==> config.mk <==
export PLATFORM = asap7
export DESIGN_NAME = adc_level_scheduler
export DESIGN_NICKNAME = d
export VERILOG_FILES = /design/src/rtl/adc_pkg.sv /design/src/rtl/half_rectify.sv /design/src/rtl/adc_level_scheduler.sv
export SDC_FILE = /design/constraint.sdc
export NUM_CORES = 1
export LEC_CHECK = 0
export BUFFER_PORTS_ARGS = -buffer_cell BUFx2_ASAP7_75t_R
export CORE_MARGIN = 1.2
export CORE_UTILIZATION = 55
export CORNER = WC
export CTS_CLUSTER_SIZE = 20
export DETAILED_ROUTE_END_ITERATION = 6
export PLACE_DENSITY = 0.79
export SLEW_MARGIN = 5
export SYNTH_ARGS = -nofsm -noshare
export SYNTH_HDL_FRONTEND = slang
export SYNTH_HIERARCHICAL = 1
export SYNTH_MINIMUM_KEEP_SIZE = 0
export SYNTH_SLANG_ARGS = --single-unit
==> constraint.sdc <==
# times in ps, capacitances in fF
create_clock -name clk -period 490 [get_ports clk]
set_input_delay 49 -clock clk [delete_from_list [all_inputs] [get_ports clk]]
set_output_delay 49 -clock clk [all_outputs]
set_load 1 [all_outputs]
==> src/rtl/adc_pkg.sv <==
// Shared types and constants for the ADC level scheduler.
// Imported by the scheduler top and its rectifier.
package adc_pkg;

  localparam int BUS_WIDTH_DEF = 12;
  localparam int MID_SCALE = 2 ** (BUS_WIDTH_DEF - 1);

  typedef enum logic [1:0] {
    S_IDLE,
    S_REQ,
    S_UPDATE,
    S_REPORT
  } adc_sched_state_t;

  // A single channel still needs a 1-bit index.
  function automatic int chan_w(input int n);
    return (n > 1) ? $clog2(n) : 1;
  endfunction

endpackage

==> src/rtl/half_rectify.sv <==
// Half-wave rectifier about mid-scale.
// Codes at or below mid-scale map to zero.
module half_rectify
  import adc_pkg::*;
#(
  parameter int BUS_WIDTH = BUS_WIDTH_DEF
) (
  input  logic [BUS_WIDTH-1:0] din,
  output logic [BUS_WIDTH-1:0] mag
);

  assign mag = din[BUS_WIDTH-1]
             ? {1'b0, din[BUS_WIDTH-2:0]}
             : '0;

endmodule

==> src/rtl/adc_level_scheduler.sv <==
// Round-robin ADC sample sequencer with per-channel
// windowed peak tracking and level reporting.
module adc_level_scheduler
  import adc_pkg::*;
#(
  parameter  int BUS_WIDTH = BUS_WIDTH_DEF,
  parameter  int CHANNELS  = 2,
  parameter  int WINDOW    = 256,
  localparam int CW        = chan_w(CHANNELS)
) (
  input  logic                 clk,
  input  logic                 rst,
  input  logic                 enable,
  output logic                 adc_req,
  output logic [CW-1:0]        adc_chan,
  input  logic                 adc_ack,
  input  logic [BUS_WIDTH-1:0] adc_data,
  output logic [BUS_WIDTH-1:0] level,
  output logic [CW-1:0]        level_chan,
  output logic                 level_valid,
  output logic                 busy
);

  localparam int RW = (WINDOW > 1) ? $clog2(WINDOW) : 1;
  localparam logic [CW-1:0] LAST_CH = CW'(CHANNELS - 1);
  localparam logic [RW-1:0] LAST_RD = RW'(WINDOW - 1);

  adc_sched_state_t state;
  adc_sched_state_t nstate;

  logic [CW-1:0]        ch;
  logic [RW-1:0]        rnd;
  logic [CW-1:0]        rep;
  logic [CW-1:0]        rep_nx;
  logic [BUS_WIDTH-1:0] mag;
  logic [BUS_WIDTH-1:0] mag_q;
  logic [BUS_WIDTH-1:0] upd_val;
  logic [BUS_WIDTH-1:0] peak [CHANNELS];
  logic                 last_slot;
  logic                 rep_last;

  half_rectify #(
    .BUS_WIDTH(BUS_WIDTH)
  ) u_rect (
    .din(adc_data),
    .mag(mag)
  );

  assign last_slot = (ch == LAST_CH) && (rnd == LAST_RD);
  assign rep_last  = (rep == LAST_CH);
  assign rep_nx    = rep + 1'b1;
  assign upd_val   = (mag_q > peak[ch]) ? mag_q : peak[ch];

  assign adc_req  = (state == S_REQ);
  assign adc_chan = (state == S_REQ) ? ch : '0;
  assign busy     = (state != S_IDLE);

  always_ff @(posedge clk) begin
    if (rst) state <= S_IDLE;
    else     state <= nstate;
  end

  always_comb begin
    nstate = state;
    unique case (state)
      S_IDLE: begin
        if (enable) nstate = S_REQ;
      end
      S_REQ: begin
        if (adc_ack) nstate = S_UPDATE;
      end
      S_UPDATE: begin
        if (last_slot)   nstate = S_REPORT;
        else if (enable) nstate = S_REQ;
        else             nstate = S_IDLE;
      end
      S_REPORT: begin
        if (rep_last) nstate = enable ? S_REQ : S_IDLE;
      end
      default: nstate = S_IDLE;
    endcase
  end

  // Level outputs load on the edge that enters each report slot,
  // so level_valid lines up with the REPORT state cycles.
  always_ff @(posedge clk) begin
    if (rst) begin
      ch          <= '0;
      rnd         <= '0;
      rep         <= '0;
      mag_q       <= '0;
      level       <= '0;
      level_chan  <= '0;
      level_valid <= 1'b0;
      for (int i = 0; i < CHANNELS; i++) peak[i] <= '0;
    end else begin
      level_valid <= 1'b0;
      unique case (state)
        S_REQ: begin
          if (adc_ack) mag_q <= mag;
        end
        S_UPDATE: begin
          peak[ch] <= upd_val;
          if (last_slot) begin
            rep         <= '0;
            level       <= (ch == '0) ? upd_val : peak[0];
            level_chan  <= '0;
            level_valid <= 1'b1;
            peak[0]     <= '0;
          end else if (ch == LAST_CH) begin
            ch  <= '0;
            rnd <= rnd + 1'b1;
          end else begin
            ch <= ch + 1'b1;
          end
        end
        S_REPORT: begin
          if (!rep_last) begin
            rep          <= rep_nx;
            level        <= peak[rep_nx];
            level_chan   <= rep_nx;
            level_valid  <= 1'b1;
            peak[rep_nx] <= '0;
          end else begin
            ch  <= '0;
            rnd <= '0;
          end
        end
        default: ;
      endcase
    end
  end

endmodule

==> impl_metrics.env, run 1 <==
export IMPL_run_status="finished with violations"
export IMPL_failed_checks="setup timing"
export IMPL_sequential_to_total_area_share_from_yosys_stat_pct=31.6
export IMPL_final_core_util_pct=65.3
export IMPL_top_level_ports=33
export IMPL_largest_net_degree_at_the_start_of_global_routing=26
export IMPL_grt_setup_unrepaired="yes"
export IMPL_synthesized_area_fraction_occupied_by_ao_oa_aoi_and_oai_cells_pct=28.8
export IMPL_relSlewSlack_pct=52.1
export IMPL_hold_class="primary input to flip-flop"
export IMPL_finClkSkew_ps=9.40
export IMPL_wirelength_m2_um=410
export IMPL_synth_yosys_warnings=33
export IMPL_post_drt_wl_per_cell_um=1.62
export IMPL_m3RoutedLength_um=486
export IMPL_dp_hpwl_um=768
export IMPL_synth_top_cells_by_area="DFFHQNx1_ASAP7_75t_R, OA211x2_ASAP7_75t_R, NAND2x1_ASAP7_75t_R"
export IMPL_seq_area_um2=18.4
export IMPL_crit_type="flip-flop to flip-flop"
export IMPL_grt_pass1_wl_mm=1.70
export IMPL_insertion_delay_ps=95
export IMPL_clockBufferDepth=2
export IMPL_final_fill_count=539
export IMPL_initial_core_utilization_pct=57.1
export IMPL_path_cells="BUFx6f -> NAND2x1 -> OA21x2 -> XNOR2x2 -> OR5x1 -> NOR2x1 -> AO211x2 -> AO211x2 -> AO22x2"
export IMPL_critical_path_max_stage_delay_ps=100
export IMPL_num_vias=4082
export IMPL_regToRegSetupSlack_ps=-88
export IMPL_crit_fanout=21
export IMPL_vdd_drop_max_mv=2.25
export IMPL_finalMaxSlewViolations=0
export IMPL_design_die_area_um2=161
export IMPL_cap_violations=0
export IMPL_final_hold_viol_count=0
export IMPL_worst_endpoint_arrival_ps=651
export IMPL_share_of_cells_above_drive_strength_1_pct=48.3
export IMPL_slowest_stage="OR5x1_ASAP7_75t_R"
export IMPL_count_of_antenna_diodes_in_the_layout=0
export IMPL_leakage_nw=913
export IMPL_gp_routability_congestion=0.555
export IMPL_synth_flop_cell="DFFHQNx1_ASAP7_75t_R"
export IMPL_drc_marker_count_from_the_first_detailed_route_iteration=87
export IMPL_postSynthCellCount=467
export IMPL_port_buffers=32
export IMPL_crit_path_end_kind="flip-flop"
export IMPL_drt_total_wl_mm=1.00
export IMPL_dp_slack_ps=-83.4
export IMPL_yosys_area_top_type="DFFHQNx1_ASAP7_75t_R"
export IMPL_die_x_um=12.7
export IMPL_cts_tree="done"
export IMPL_share_of_the_clock_period_used_by_the_worst_path_after_layout_pct=118
export IMPL_synth_comb_area_leader="compound AO/OA/AOI/OAI gates"
export IMPL_fmax_ghz=1.73
export IMPL_clock_sinks=63
export IMPL_nNetsFinal=555
export IMPL_clk_pin_slew_ps=50
export IMPL_fp_row_count=37
export IMPL_viasPerCell=6.61
export IMPL_mappedNetlistArea_um2=58.2
export IMPL_yosys_area_share_adder_pct=0.902
export IMPL_cts_root_buf="BUFx2_ASAP7_75t_R"
export IMPL_synth_seq_cells=63
export IMPL_post_layout_nonfiller_instances=618
export IMPL_area_delta_synth_final_pct=14.4
export IMPL_area_of_combinational_cells_with_multiple_inputs_um2=33.3
export IMPL_critPathMostFrequentCell="AO211x2_ASAP7_75t_R"
export IMPL_async_flop_share_pct=0
export IMPL_numCtsBuffers=9
export IMPL_dpl_cell_count=595
export IMPL_timing_critical_path_required_ps=563
export IMPL_grt_overflow_total=0
export IMPL_vias_in_the_first_global_route=3783
export IMPL_synthesis_area_per_instance_um2=0.125
export IMPL_netlist_area_leader_share_pct=31.6
export IMPL_grt_usage_pct=7.88
export IMPL_final_common_cell="BUFx2_ASAP7_75t_R"
export IMPL_layout_common_cells="BUFx2_ASAP7_75t_R, INVx1_ASAP7_75t_R, DFFHQNx1_ASAP7_75t_R"
export IMPL_fin_crit_ps=578
export IMPL_power_density_nw_per_um2=5030
export IMPL_fin_total_pwr_mw=0.335
export IMPL_drc_errors=0
export IMPL_drt_pre_antenna_iters=4
export IMPL_post_route_worst_setup_slack_ps=-87.8
export IMPL_core_box_area_um2=102
export IMPL_m4_length_um=86
export IMPL_depth_of_the_cts_h_tree=3
export IMPL_worstSetupStartpointType="flip-flop"
export IMPL_die_height_um=12.7
export IMPL_mappedNetlistNets=483
export IMPL_synth_xor_area_share_pct=2.48
export IMPL_synth_simple_gate_area_share_pct=23.8
export IMPL_setup_viol=23
export IMPL_antenna_violating_nets_post_route=0
export IMPL_synth_cell_type_count=38
export IMPL_tightestPinTransition_ps=153
[stage by stage]
step                      TNS (ps)  hold slack, ps  area, um^2
after floorplan              -1435            79.3        58.7
after CTS                    -1710            20.1        66.1
after global placement       -1690             100        64.2
after global routing         -2088            12.4        66.6
final                        -1807            23.9        66.6
after detailed placement     -1802             101        64.2
[power breakdown]
part	internal (mW)	switching, mW	leakage [nW]
logic	0.0597	0.0623	727
registers	0.128	0.00442	162
clock network	0.0385	0.0412	24.6
[Yosys cell counts (all sizes together), types with 2 or more instances]
library cell,n
INV,68
DFFHQN,63
BUF,48
NAND2,36
AND2,32
OA211,28
AO21,25
AO22,22
OR3,21
NOR2,20
OA21,14
AND3,13
AO211,12
AO221,12
OR2,9
AOI21,7
XNOR2,7
MAJ,4
OAI21,4
OR5,4
NOR3,3
OR4,3
AND4,2
OA22,2
OAI22,2
XOR2,2
[layout make-up]
| cell class | count | area share (%) |
|---|---|---|
| clock buffers | 15 | 2.23 |
| clock inverters | 1 | 0.109 |
| inverters | 68 | 4.46 |
| multi-input cells | 288 | 50.0 |
| flip-flops and latches | 63 | 27.6 |
| well taps | 74 | 3.24 |
| tie cells | 1 | 0.0657 |
| repair buffers | 108 | 12.3 |
[cells by family (layout without fill, tap and decap cells)]
kind of cell | count (synthesis) | count (layout)
simple gates | 144 | 144
compound gates | 130 | 131
buf+inv | 116 | 192
flops | 63 | 63
xor+xnor | 9 | 9
fa+ha+maj | 4 | 4
other cells | 1 | 1
[registers in the layout, indices dropped and copies added, names as in the netlist, named ones only]
register and cells:
ch 1, level 12, level_chan 1, peak 24, mag_q 12, level_valid 1, rep 1, rnd 8
state 2
[worst paths after layout]
| kind | start | end | cells after the start |
|---|---|---|---|
| worst max-delay path | flip-flop | peak[1][2]$_SDFFCE_PN0P_ | 9 |
| worst min-delay path | adc_data[7] | mag_q[7]$_SDFFE_PP0P_ | 3 |
| worst max register to register | flip-flop | peak[1][2]$_SDFFCE_PN0P_ | 9 |
| worst min register to register | peak[0][11]$_SDFFE_PP0P_ | peak[0][11]$_SDFFE_PP0P_ | 2 |
[critical path: cells and delay by family, from the launching register on]
kind                      cells  cell delay [ps]
AOI/OAI and AO/OA             4              201
buffers and inverters         1               46
xor gates and xnor gates      1               55
and+or+nand+nor               3              161
DFF                           1               89
[metal layers]
layer / up-vias / track usage (%) / part of all wire, %
M7: - / 0 / 0
M6: 0 / 0 / 0
M5: 0 / 1.86 / 1.7
M4: 22 / 2.79 / 8.6
M3: 193 / 15.7 / 49
M2: 2148 / 17.9 / 41
M1: 1719 / - / -
[what timing repair did]
item | CTS | global route
setup buffers | 0 | 5
hold buffers | 1 | 0
resized for setup | 1 | 2
endpoints found under the setup margin | 23 | 25
hold endpoints to repair | 1 | 0
gates cloned | 1 | 0
pin swaps | 4 | 1
(Power assumes the default switching activity.)
==> run 2, diff against run 1 <==
- CORE_ASPECT_RATIO: unset -> 0.8
- GPL_TIMING_DRIVEN: unset -> 0
- SYNTH_HIERARCHICAL: 1 -> unset
- SYNTH_MINIMUM_KEEP_SIZE: 0 -> unset
==> run 2 against run 1 <==
- the flow still finishes with violations (setup timing)
- largest power group is now combinational cells
- cell area up 2.6%
- non-clock buffer count down 9
- highest routed layer unchanged
- hold slack worse by 18 ps
- register-to-register slack about the same
- clock power up 1%
- via count up 16%
- die area up 1.1%
- sequential cell count down 1
- first-iteration DRC count up 44%
==> impl_metrics.env, run 2 <==
export IMPL_largest_net_degree_at_the_start_of_global_routing=11
export IMPL_synth_most_common_cell="INVx1_ASAP7_75t_R"
export IMPL_share_seq_of_total_power_pct=34.8
export IMPL_final_common_cell="BUFx2_ASAP7_75t_R"
export IMPL_timing_setup_tns_ps=-2806
export IMPL_fp_row_count=33
export IMPL_crit_fanout=10
export IMPL_power_density_nw_per_um2=5550
export IMPL_sequential_to_total_area_share_from_yosys_stat_pct=30.7
export IMPL_r2r_cells=10
export IMPL_die_x_um=14.0
export IMPL_yosys_area_top_type="DFFHQNx1_ASAP7_75t_R"
export IMPL_power_switching_mw=0.131
export IMPL_seq_area_um2=18.1
export IMPL_clockBufferDepth=2
export IMPL_cts_tree="done"
export IMPL_layout_common_cells="BUFx2_ASAP7_75t_R, INVx1_ASAP7_75t_R, AND3x1_ASAP7_75t_R, DFFHQNx1_ASAP7_75t_R, NAND2x1_ASAP7_75t_R"
export IMPL_cts_root_buf="BUFx4_ASAP7_75t_R"
export IMPL_hold_class="primary input to flip-flop"
export IMPL_drc_marker_count_from_the_first_detailed_route_iteration=125
export IMPL_share_of_the_clock_period_used_by_the_worst_path_after_layout_pct=118
export IMPL_timing_critical_path_required_ps=557
export IMPL_synth_top_cells_by_area="DFFHQNx1_ASAP7_75t_R, AND3x1_ASAP7_75t_R, NAND2x1_ASAP7_75t_R"
export IMPL_core_box_area_um2=102
export IMPL_worst_endpoint_arrival_ps=645
export IMPL_synth_yosys_warnings=1
export IMPL_initial_core_utilization_pct=57.4
export IMPL_vdd_drop_max_mv=1.93
export IMPL_regToRegSetupSlack_ps=-88
export IMPL_drt_pre_antenna_iters=4
export IMPL_gp_routability_congestion=0.617
export IMPL_share_of_cells_above_drive_strength_1_pct=37.5
export IMPL_synthTopCellsByCount="INVx1_ASAP7_75t_R, AND3x1_ASAP7_75t_R, DFFHQNx1_ASAP7_75t_R"
export IMPL_count_of_antenna_diodes_in_the_layout=0
export IMPL_synth_comb_area_leader="simple AND/OR/NAND/NOR gates"
export IMPL_antenna_violating_nets_post_route=0
export IMPL_reg_largest_list="peak (24), level (12), mag_q (11)"
export IMPL_finalMaxSlewViolations=0
export IMPL_drc_errors=0
export IMPL_final_hold_viol_count=0
export IMPL_synth_xor_area_share_pct=3.00
export IMPL_largest_register="peak"
export IMPL_synth_simple_gate_area_share_pct=28.9
export IMPL_run_status="finished with violations"
export IMPL_numCtsBuffers=9
export IMPL_worstSetupStartpointType="flip-flop"
export IMPL_synthesis_area_per_instance_um2=0.120
export IMPL_fin_crit_ps=578
export IMPL_netlist_area_leader_share_pct=30.7
export IMPL_grt_usage_pct=10.2
export IMPL_failed_checks="setup timing"
export IMPL_drt_total_wl_mm=1.34
export IMPL_area_delta_synth_final_pct=16.1
export IMPL_flip_flop_count_of_the_largest_register_after_layout=24
export IMPL_dp_hpwl_um=947
export IMPL_finClkSkew_ps=5.13
export IMPL_leakage_nw=956
export IMPL_depth_of_the_cts_h_tree=3
export IMPL_synth_flop_cell="DFFHQNx1_ASAP7_75t_R"
export IMPL_vias_in_the_first_global_route=4203
export IMPL_hold_depth=4
export IMPL_viasPerCell=7.51
export IMPL_async_flop_share_pct=0
export IMPL_share_clk_of_total_power_pct=21.3
export IMPL_setup_viol=44
export IMPL_synth_seq_cells=62
export IMPL_post_route_worst_setup_slack_ps=-88.0
export IMPL_port_buffers=32
export IMPL_grt_pass1_wl_mm=2.07
export IMPL_postSynthCellCount=490
export IMPL_design_die_area_um2=163
export IMPL_mappedNetlistArea_um2=58.9
export IMPL_internal_power_mw=0.247
export IMPL_nNetsFinal=575
export IMPL_post_drt_wl_per_cell_um=2.13
export IMPL_fmax_ghz=1.73
export IMPL_grt_setup_unrepaired="yes"
export IMPL_yosys_area_share_adder_pct=0.669
export IMPL_insertion_delay_ps=90
export IMPL_final_fill_count=536
export IMPL_top_level_ports=33
export IMPL_crit_reg2reg_capture="peak[0][10]$_SDFFE_PP0P_"
export IMPL_mappedNetlistNets=506
export IMPL_sw_share_pct=34.5
export IMPL_die_height_um=11.7
export IMPL_relSlewSlack_pct=70.0
export IMPL_crit_type="flip-flop to flip-flop"
export IMPL_tightestPinTransition_ps=95.9
export IMPL_grt_overflow_total=0
export IMPL_setup_worst_path_end="peak[0][10]$_SDFFE_PP0P_"
export IMPL_clock_sinks=62
export IMPL_crit_path_end_kind="flip-flop"
export IMPL_fin_area_um2=68.3
export IMPL_clk_pin_slew_ps=31
export IMPL_area_of_combinational_cells_with_multiple_inputs_um2=34.9
export IMPL_synthesized_area_fraction_occupied_by_ao_oa_aoi_and_oai_cells_pct=26.2
export IMPL_synth_cell_type_count=32
export IMPL_power_combinational_fraction_pct=43.9
export IMPL_cap_violations=0
export IMPL_hold_path_startpoint="enable"
export IMPL_dpl_instance_area_um2=63.4
export IMPL_num_vias=4722
## run 2: cell count changes in the layout (fill, tap and decap cells not counted), sizes merged, moves of 10 or more
cell,previous run,this run
AO31,0,12
AO22,22,0
AND2,32,12
AND4,2,12
AO211,13,1
OA211,28,14
OA21,14,30
AO221,12,22
AND3,13,63
## run 2: layer usage
layer	global-route usage, %	vias to the layer above	wire [um]
M7	0	-	0
M6	0	0	0
M5	2.15	0	23
M4	3.22	34	177
M3	19.9	365	631
M2	24.2	2480	506
M1	-	1843	-
## run 2: critical path, stage by stage, from the launching register on
cell and delay (ps):
DFFHQNx1_ASAP7_75t_R 98, BUFx6f_ASAP7_75t_R 42, BUFx3_ASAP7_75t_R 43, OA21x2_ASAP7_75t_R 51, XNOR2x2_ASAP7_75t_R 58, OR4x1_ASAP7_75t_R 64, NOR3x1_ASAP7_75t_R 33, AO31x2_ASAP7_75t_R 56
BUFx6f_ASAP7_75t_R 37, AND3x1_ASAP7_75t_R 37, AO221x1_ASAP7_75t_R 33
## run 2: logic make-up after synthesis
group | count (synthesis)
and+or+nand+nor | 188
AOI/OAI and AO/OA | 121
buffers and inverters | 105
DFF | 62
xor gates and xnor gates | 11
adders and majority gates | 3
## run 2: how the worst min path moves through the flow
stage,end
3_5_place_dp,rnd[6]$_SDFFE_PP0P_
2_1_floorplan,state[0]$_SDFFE_PP0P_
5_1_grt,state[0]$_SDFFE_PP0P_
3_3_place_gp,rnd[6]$_SDFFE_PP0P_
6_report,state[0]$_SDFFE_PP0P_
4_1_cts,state[0]$_SDFFE_PP0P_
## run 2: cell type report
type | instances | area share (%)
plain buffers | 38 | 5.40
clock buffers | 15 | 2.24
inverters | 64 | 4.12
multi-input cells | 323 | 51.1
flip-flops and latches | 62 | 26.5
well taps | 66 | 2.82
repair buffers | 61 | 7.85
## run 2: metrics by stage
stage | worst slack [ps] | std cells | hold WS, ps | power, mW | utilization [%]
2_1_floorplan | -103 | 490 | 71.3 | 0.257 | -
3_3_place_gp | -136 | 588 | 83.8 | 0.280 | 61.8
3_5_place_dp | -140 | 588 | 84.9 | 0.282 | 61.8
4_1_cts | -79.5 | 625 | 4.74 | 0.375 | 65.8
5_1_grt | -102 | 629 | 4.37 | 0.389 | 66.7
6_report | -88.0 | 629 | 6.33 | 0.379 | 66.7
## run 2: power by group through the flow
stage               clock, mW  sequential (mW)  combinational [mW]
floorplan                   0            0.136               0.122
global placement            0            0.136               0.144
detailed placement          0            0.136               0.145
CTS                    0.0810            0.132               0.162
global route           0.0850            0.132               0.172
finish                 0.0807            0.132               0.166
## run 2: timing repair
item / in CTS / in global routing
cloned: 3 / 0
setup buffers: 20 / 6
pin swaps: 13 / 13
hold buffers: 0 / 0
resized for setup: 28 / 16
endpoints found under the setup margin: 49 / 49
endpoints found under the hold margin: 0 / 0
